<file path="src/rtl/vga_pixel_out.sv">
// VGA timing generator and output stage: pixel counters, start-of-frame pulse,
// pipeline-aligned sync/blank, and RGB332 to 8-8-8 colour expansion.
module vga_pixel_out #(
  parameter int CLK_DIV    = 2,
  parameter int PIPE_DELAY = 1,
  parameter int H_VISIBLE  = 640,
  parameter int H_FP       = 16,
  parameter int H_SYNC     = 96,
  parameter int H_BP       = 48,
  parameter int V_VISIBLE  = 480,
  parameter int V_FP       = 10,
  parameter int V_SYNC     = 2,
  parameter int V_BP       = 33
) (
  input  logic        clk,
  input  logic        resetN,
  input  logic [7:0]  RGBIn,
  output logic [10:0] pixelX,
  output logic [10:0] pixelY,
  output logic        startOfFrame,
  output logic [7:0]  red,
  output logic [7:0]  green,
  output logic [7:0]  blue,
  output logic        hsync,
  output logic        vsync,
  output logic        blankN
);

  localparam int H_TOTAL = H_VISIBLE + H_FP + H_SYNC + H_BP;
  localparam int V_TOTAL = V_VISIBLE + V_FP + V_SYNC + V_BP;
  localparam int DIV_W   = (CLK_DIV > 1) ? $clog2(CLK_DIV) : 1;

  localparam logic [DIV_W-1:0] DIV_LAST = DIV_W'(CLK_DIV - 1);
  localparam logic [DIV_W-1:0] DIV_ONE  = DIV_W'(1);
  localparam logic [10:0] H_LAST   = 11'(H_TOTAL - 1);
  localparam logic [10:0] V_LAST   = 11'(V_TOTAL - 1);
  localparam logic [10:0] H_VIS    = 11'(H_VISIBLE);
  localparam logic [10:0] V_VIS    = 11'(V_VISIBLE);
  localparam logic [10:0] HS_FIRST = 11'(H_VISIBLE + H_FP);
  localparam logic [10:0] HS_LAST  = 11'(H_VISIBLE + H_FP + H_SYNC - 1);
  localparam logic [10:0] VS_FIRST = 11'(V_VISIBLE + V_FP);
  localparam logic [10:0] VS_LAST  = 11'(V_VISIBLE + V_FP + V_SYNC - 1);
  // Idle delay-line entry: {hsync, vsync, visible}
  localparam logic [2:0]  DLY_IDLE = 3'b110;

  function automatic logic [7:0] expand3(input logic [2:0] c);
    return {c, c, c[2:1]};
  endfunction

  function automatic logic [7:0] expand2(input logic [1:0] c);
    return {c, c, c, c};
  endfunction

  logic [DIV_W-1:0] div_q, div_d;
  logic [10:0]      x_q, x_d, y_q, y_d;
  logic             sof_q, sof_d;
  logic             strobe_s, vis_s, hs_s, vs_s;
  logic [2:0]       dly_q [PIPE_DELAY];
  logic [2:0]       tap_s;
  logic [7:0]       red_q, red_d, green_q, green_d, blue_q, blue_d;
  logic             hsync_q, vsync_q, blank_q;

  // Divider, pixel/line counters and the start-of-frame pulse
  always_comb begin
    strobe_s = (div_q == DIV_LAST);
    div_d    = div_q;
    x_d      = x_q;
    y_d      = y_q;
    sof_d    = 1'b0;
    if (strobe_s) begin
      div_d = '0;
      if (x_q == H_LAST) begin
        x_d = 11'd0;
        if (y_q == V_LAST) begin
          y_d   = 11'd0;
          sof_d = 1'b1;
        end else begin
          y_d = y_q + 11'd1;
        end
      end else begin
        x_d = x_q + 11'd1;
      end
    end else begin
      div_d = div_q + DIV_ONE;
    end
  end

  always_ff @(posedge clk or negedge resetN) begin
    if (!resetN) begin
      div_q <= '0;
      x_q   <= 11'd0;
      y_q   <= 11'd0;
      sof_q <= 1'b0;
    end else begin
      div_q <= div_d;
      x_q   <= x_d;
      y_q   <= y_d;
      sof_q <= sof_d;
    end
  end

  always_comb begin
    vis_s = (x_q < H_VIS) && (y_q < V_VIS);
    hs_s  = (x_q >= HS_FIRST) && (x_q <= HS_LAST);
    vs_s  = (y_q >= VS_FIRST) && (y_q <= VS_LAST);
    tap_s = dly_q[PIPE_DELAY-1];
  end

  // Delay line advances every clk so it tracks the drawing pipeline, not the strobe
  always_ff @(posedge clk or negedge resetN) begin
    if (!resetN) begin
      for (int i = 0; i < PIPE_DELAY; i++) dly_q[i] <= DLY_IDLE;
    end else begin
      dly_q[0] <= {~hs_s, ~vs_s, vis_s};
      for (int i = 1; i < PIPE_DELAY; i++) dly_q[i] <= dly_q[i-1];
    end
  end

  always_comb begin
    red_d   = 8'd0;
    green_d = 8'd0;
    blue_d  = 8'd0;
    if (tap_s[0]) begin
      red_d   = expand3(RGBIn[7:5]);
      green_d = expand3(RGBIn[4:2]);
      blue_d  = expand2(RGBIn[1:0]);
    end else begin
      red_d   = 8'd0;
      green_d = 8'd0;
      blue_d  = 8'd0;
    end
  end

  always_ff @(posedge clk or negedge resetN) begin
    if (!resetN) begin
      red_q   <= 8'd0;
      green_q <= 8'd0;
      blue_q  <= 8'd0;
      hsync_q <= 1'b1;
      vsync_q <= 1'b1;
      blank_q <= 1'b0;
    end else begin
      red_q   <= red_d;
      green_q <= green_d;
      blue_q  <= blue_d;
      hsync_q <= tap_s[2];
      vsync_q <= tap_s[1];
      blank_q <= tap_s[0];
    end
  end

  assign pixelX       = x_q;
  assign pixelY       = y_q;
  assign startOfFrame = sof_q;
  assign red          = red_q;
  assign green        = green_q;
  assign blue         = blue_q;
  assign hsync        = hsync_q;
  assign vsync        = vsync_q;
  assign blankN       = blank_q;

endmodule

</file>
<file path="config.mk">
export PLATFORM = asap7
export DESIGN_NAME = vga_pixel_out
export DESIGN_NICKNAME = d
export VERILOG_FILES = /design/src/rtl/vga_pixel_out.sv
export SDC_FILE = /design/constraint.sdc
export NUM_CORES = 1
export LEC_CHECK = 0
export BUFFER_PORTS_ARGS = -buffer_cell BUFx2_ASAP7_75t_R
export CORE_MARGIN = 1.2
export CORE_UTILIZATION = 45
export CORNER = BC
export DETAILED_ROUTE_END_ITERATION = 7
export GPL_ROUTABILITY_DRIVEN = 0
export PLACE_DENSITY_LB_ADDON = 0.08
export SLEW_MARGIN = 20
export SYNTH_ARGS = -nofsm -noshare
export SYNTH_HDL_FRONTEND = slang
export SYNTH_SLANG_ARGS = --single-unit
</file>
<file path="constraint.sdc">
# times in ps, capacitances in fF
create_clock -name clk -period 625 [get_ports clk]
set_clock_uncertainty 5 [all_clocks]
set_input_delay 125 -clock clk [delete_from_list [all_inputs] [get_ports clk]]
set_output_delay 125 -clock clk [all_outputs]
set_load 2 [all_outputs]
</file>
# Word-level counts from Yosys, hierarchy flattened
# Index checks and enable logic that the tools add are counted.
# totals
wordCells	37
in_bits	10
output_inout_bits	50
ff_bits	54
# op_classes
mux	9
n_eq_ne	2
n_lt_le_gt_ge	6
bitwise	2
n_reduce_logical	4
add_sub_neg	3
# ops
operator	n
$mux 8	3
$add 11x1->11 const B	2
$eq 11x10->1 const B	2
$mux 11	2
$ge 11x10->1 const B	1
$ge 11x9->1 const B	1
$le 11x10->1 const B	1
$le 11x9->1 const B	1
$lt 11x10->1 const B	1
$lt 11x9->1 const B	1
$mux 1	4
$logic_and 1x1->1	3
$not 1->1	2
$reduce_and 2->1	1
$add 1x1->1 const B	1

# Depth between registers and ports, before layout
# logic_depth
ltp_word	4
ltp_mapped	6
depth_no_buf	5

# Worst setup path after synthesis
# Ideal clock, no wire load.
# synth_path
kind	flip-flop to flip-flop
from	reg x_q[5], in the netlist pixelX[5]
to	reg y_q[10], in the netlist pixelY[10]
arrival_ps	192.1
path_stages_with_launch	7
n_path_buf	1
slack_ps	412.5
required_ps	604.6
cell_sequence	DFFASRHQNx1 NAND2x2 OR5x1 OR3x1 BUFx6f OR5x1 XNOR2x1
# synth_via
elab_chain_cells	2
# synth_lines
item	line_no	text
start: declaration	55	logic [10:0] x_q, x_d, y_q, y_d;
start signal: assignment	91	x_q <= 11'd0;
start signal: assignment	96	x_q <= x_d;
$eq 11x10->1	72	if (x_q == H_LAST) begin
$reduce_and 2->1 (no line)	-	
end signal: assignment	97	y_q <= y_d;
end: declaration	55	
# No other way between the ends.
# A chain may end at the register's enable or synchronous reset.

# Worst setup path in the final report
# layout_path
from	reg x_q[4], in the netlist pixelX[4]
to	out pixelX[4]
# layout_rtl
item	line_no	text
end: declaration	18	output logic [10:0] pixelX,
# No word-level cell between the ends.

==> run summary <==
Buffers inserted to repair hold after CTS numbered 0. Counting along the longest clock path gives a buffer depth of 2. The die extent in x is 10.05 um, and the average detailed-routed wire length per instance is 1.486 um.

Traced cell by cell, the critical path runs through INVx1 > BUFx2. Ranked by total cell area, the synthesized netlist is headed by DFFASRHQNx1 55%, INVx1 6.5%, XNOR2x2 4.9%. For the first-iteration detailed-routing DRC count, the log shows 17.

STA classifies the critical path endpoint as an output port. The total of buffers placed on input and output ports was 59; the worst endpoint required time was 495 ps. Wires add up to 465 um. The endpoint identified for the worst register-to-register timing path is pixelY[10].

The share of the clock period used by the worst path is 43.25%. Summing the areas of all and, or, nand and nor instances in the mapped netlist gives 19.92% of the synthesized area. The dominant combinational cell family by area after synthesis was simple AND/OR/NAND/NOR gates. The number of antenna diodes in the final layout is 0. The region available for standard cell placement spans 55.11 um2.

Dominant cell type by area after synthesis: DFFASRHQNx1. The synthesized area divided by synthesized cell count was 0.1514 um2. Dividing the detail-routed via count by the number of cells gives 5.626.

Cells with a size suffix above 1 make up 38.61% of the layout. The routed layout has 1761 vias. The run gives 0 as the final setup violation count. Clock-pin slew was measured on the worst setup and hold paths at 27 ps.

The multi-input combinational cells in the finished layout cover a total of 8.704 um2. Leaving out fill and tap cells, the most frequent cell in the layout is BUFx2. Across the VDD grid, the largest voltage drop is 956.5 uV. After layout, the minimum clock period comes to 270.3 ps. The cell area after synthesis was 26.35 um2; the area used by sequential logic in the layout was 14.41 um2. The synthesized netlist devotes 4.981% of its cell area to compound gates. The most used flip-flop cell after synthesis is DFFASRHQNx1. The power density of the placed cells is 3792 mW/mm2, and the total clock buffers created by CTS is 5.

The number of global-route vias before repair was 1597. The run gives 332 as the layout filler cell count. STA puts the critical path data arrival time at 140 ps.

Adding up every negative setup slack in the final design gives 0 ps. Headroom to the max-slew limit came out at 59.24%. The sequential element share of the synthesized area is 54.68%, and the total congestion overflow is 0. Buffers added to address setup during post-CTS repair amount to 0. Across all register-to-register paths, the minimum setup slack is 394 ps. The slowest stage of the critical path belongs to the cell DFFASRHQNx1. The hold path startpoint is dly_q[2]. The min-delay analysis places its worst path in the category reg2reg. The root buffer cell chosen for the clock tree is BUFx2. The number of remaining DRC errors is 0. Synthesis instantiated 27 different standard cells from the library.

The number of warning messages in the yosys log was 1. H-tree depth: 2. The stage delay of the slowest cell on the critical path is 59 ps. The critical path in this run is classified as reg2out. First-pass iteration count of the detailed router: 3. The logs give 0 for the remaining number of nets flagged by the antenna check after routing and 47.80% for the starting utilization of the core area. The run gives 0 as the number of hold-slack violations in the final timing report. Max-cap violations in this run came to 0. The synthesis-to-finish area growth came out at 25.40%.

The fraction of registers with async set or reset after synthesis came out at 100.0%. After Yosys synthesis, XOR and XNOR cells account for 8.135% of the synthesized area. Final count of pins violating max slew: 0. The first global-routing pass estimated 741 um of wire. The logs give 0 for the count of cells resized by post-cts repair and 38 for the clock net sink count.

The worst setup path is launched from a register. Entering global routing, the biggest net connects 39 pins. The die covers 101.0 um2. Setup repair after global routing left no endpoint under its margin. Number of cell instances on the worst register-to-register path: 5. The tools report the worst reg2reg path startpoint as pixelX[5].

For the worst-skew pair, the clock arrives at the later sink with an insertion delay of 40 ps. For this run, the top clock speed supported by timing is 3.700 GHz. The count of cells along the worst hold path was 1. Portion of synthesized cell area occupied by the leading cell type: 54.68%. Leakage power: 0.01618 uW. The floorplan has 27 rows.

In the layout the commonest cells are 64 x BUFx2, 39 x INVx1, 38 x DFFASRHQNx1, 38 x TIEHIx1, 12 x AND2x2. The die is 10.05 um tall. In the global route stage, overall resource usage came out at 5.866%. At the end of the flow, the number of nets in the layout was 268. Of the total synthesized cell area, the portion taken by full adders, half adders and majority gates is 0%. The highest net fanout along the worst path was 6. Summed over all nets, the half-perimeter wirelength after detailed placement is 354.6 um. Count of mapped cells out of synthesis: 174.

Pin placement for this block handled 60 I/O pins. The measured slew at the worst slew-check pin came out at 130.4 ps. The terminating pin of the worst hold path was hsync. After synthesis the netlist holds a flip-flop and latch count of 38. The flow ran to the end, and the final reports show no timing, DRC or antenna violations. TritonCTS built the clock tree.

The run gives 125.3 uW as the power after layout.
[synthesized netlist by cell type, types with 3 or more instances]
master,number
AND2x2,12
XNOR2x1,4
OR3x4,3
DFFASRHQNx1,38
XNOR2x2,8
OAI21x1,7
OR4x1,5
OR5x1,7
OR3x1,5
INVx1,39
BUFx2,16
AND3x1,4
OR3x2,3
AO21x1,3
[registers in the layout (all words and copies together) (netlist names)]
register      flops
pixelX           11
pixelY           11
dly_q             3
green             3
red               3
blue              2
blankN            1
div_q             1
hsync             1
startOfFrame      1
vsync             1
[how the worst max path moves through the flow]
| stage | from | to | cells after the start |
|---|---|---|---|
| floorplan | pixelX[5] | pixelY[10] | 6 |
| global placement | pixelX[4] | pixelX[4] | 2 |
| detailed placement | pixelX[4] | pixelX[4] | 2 |
| CTS | pixelX[4] | pixelX[4] | 2 |
| global route | pixelX[4] | pixelX[4] | 2 |
| finish | pixelX[4] | pixelX[4] | 2 |
[worst max-delay path, delay by kind of cell (launching register included)]
| kind | cells | cell delay (ps) |
|---|---|---|
| buf+inv | 2 | 41 |
| flops | 1 | 59 |
[per-layer routing]
| metal | part of all wire [%] | vias to the layer above | routed length, um | track usage [%] |
|---|---|---|---|---|
| M1 | - | 660 | - | - |
| M7 | 0 | - | 0 | 0 |
| M3 | 47 | 113 | 218 | 11.05 |
| M2 | 37 | 961 | 174 | 12.34 |
| M6 | 0 | 0 | 0 | 0 |
| M5 | 3.9 | 0 | 18 | 2.276 |
| M4 | 12 | 27 | 54 | 3.247 |
[through the flow]
stage          hold slack, ps  std cells  instance area [um2]  worst slack (ps)  util (%)
3_3_place_gp            25.95        305                32.35             402.4     58.70
6_report                24.66        313                33.04             354.7     59.95
2_1_floorplan           25.83        211                27.96             412.5         -
5_1_grt                 24.77        313                33.04             348.0     59.95
4_1_cts                 24.76        313                33.04             354.3     59.95
3_5_place_dp            26.05        305                32.35             400.8     58.70
[kinds of logic after synthesis]
family                    Yosys count
AOI/OAI and AO/OA                  12
and+or+nand+nor                    52
other                               1
buffers and inverters              58
DFF                                38
xor gates and xnor gates           13
[power by group]
group	internal, uW	switching (uW)	leakage (uW)
Combinational	4.51	7.56	0.0115
Clock	19.8	31.4	0.000468
Sequential	61.8	0.269	0.00423
[layout make-up]
class / count / area share (%)
Sequential cell: 38 / 43.60
Multi-Input combinational cell: 77 / 26.35
Timing Repair Buffer: 59 / 13.02
Inverter: 39 / 5.163
Tie cell: 38 / 5.031
Tap cell: 54 / 4.766
Clock buffer: 6 / 1.633
Clock inverter: 2 / 0.4413
No activity file was read; power rests on OpenSTA's default activity.
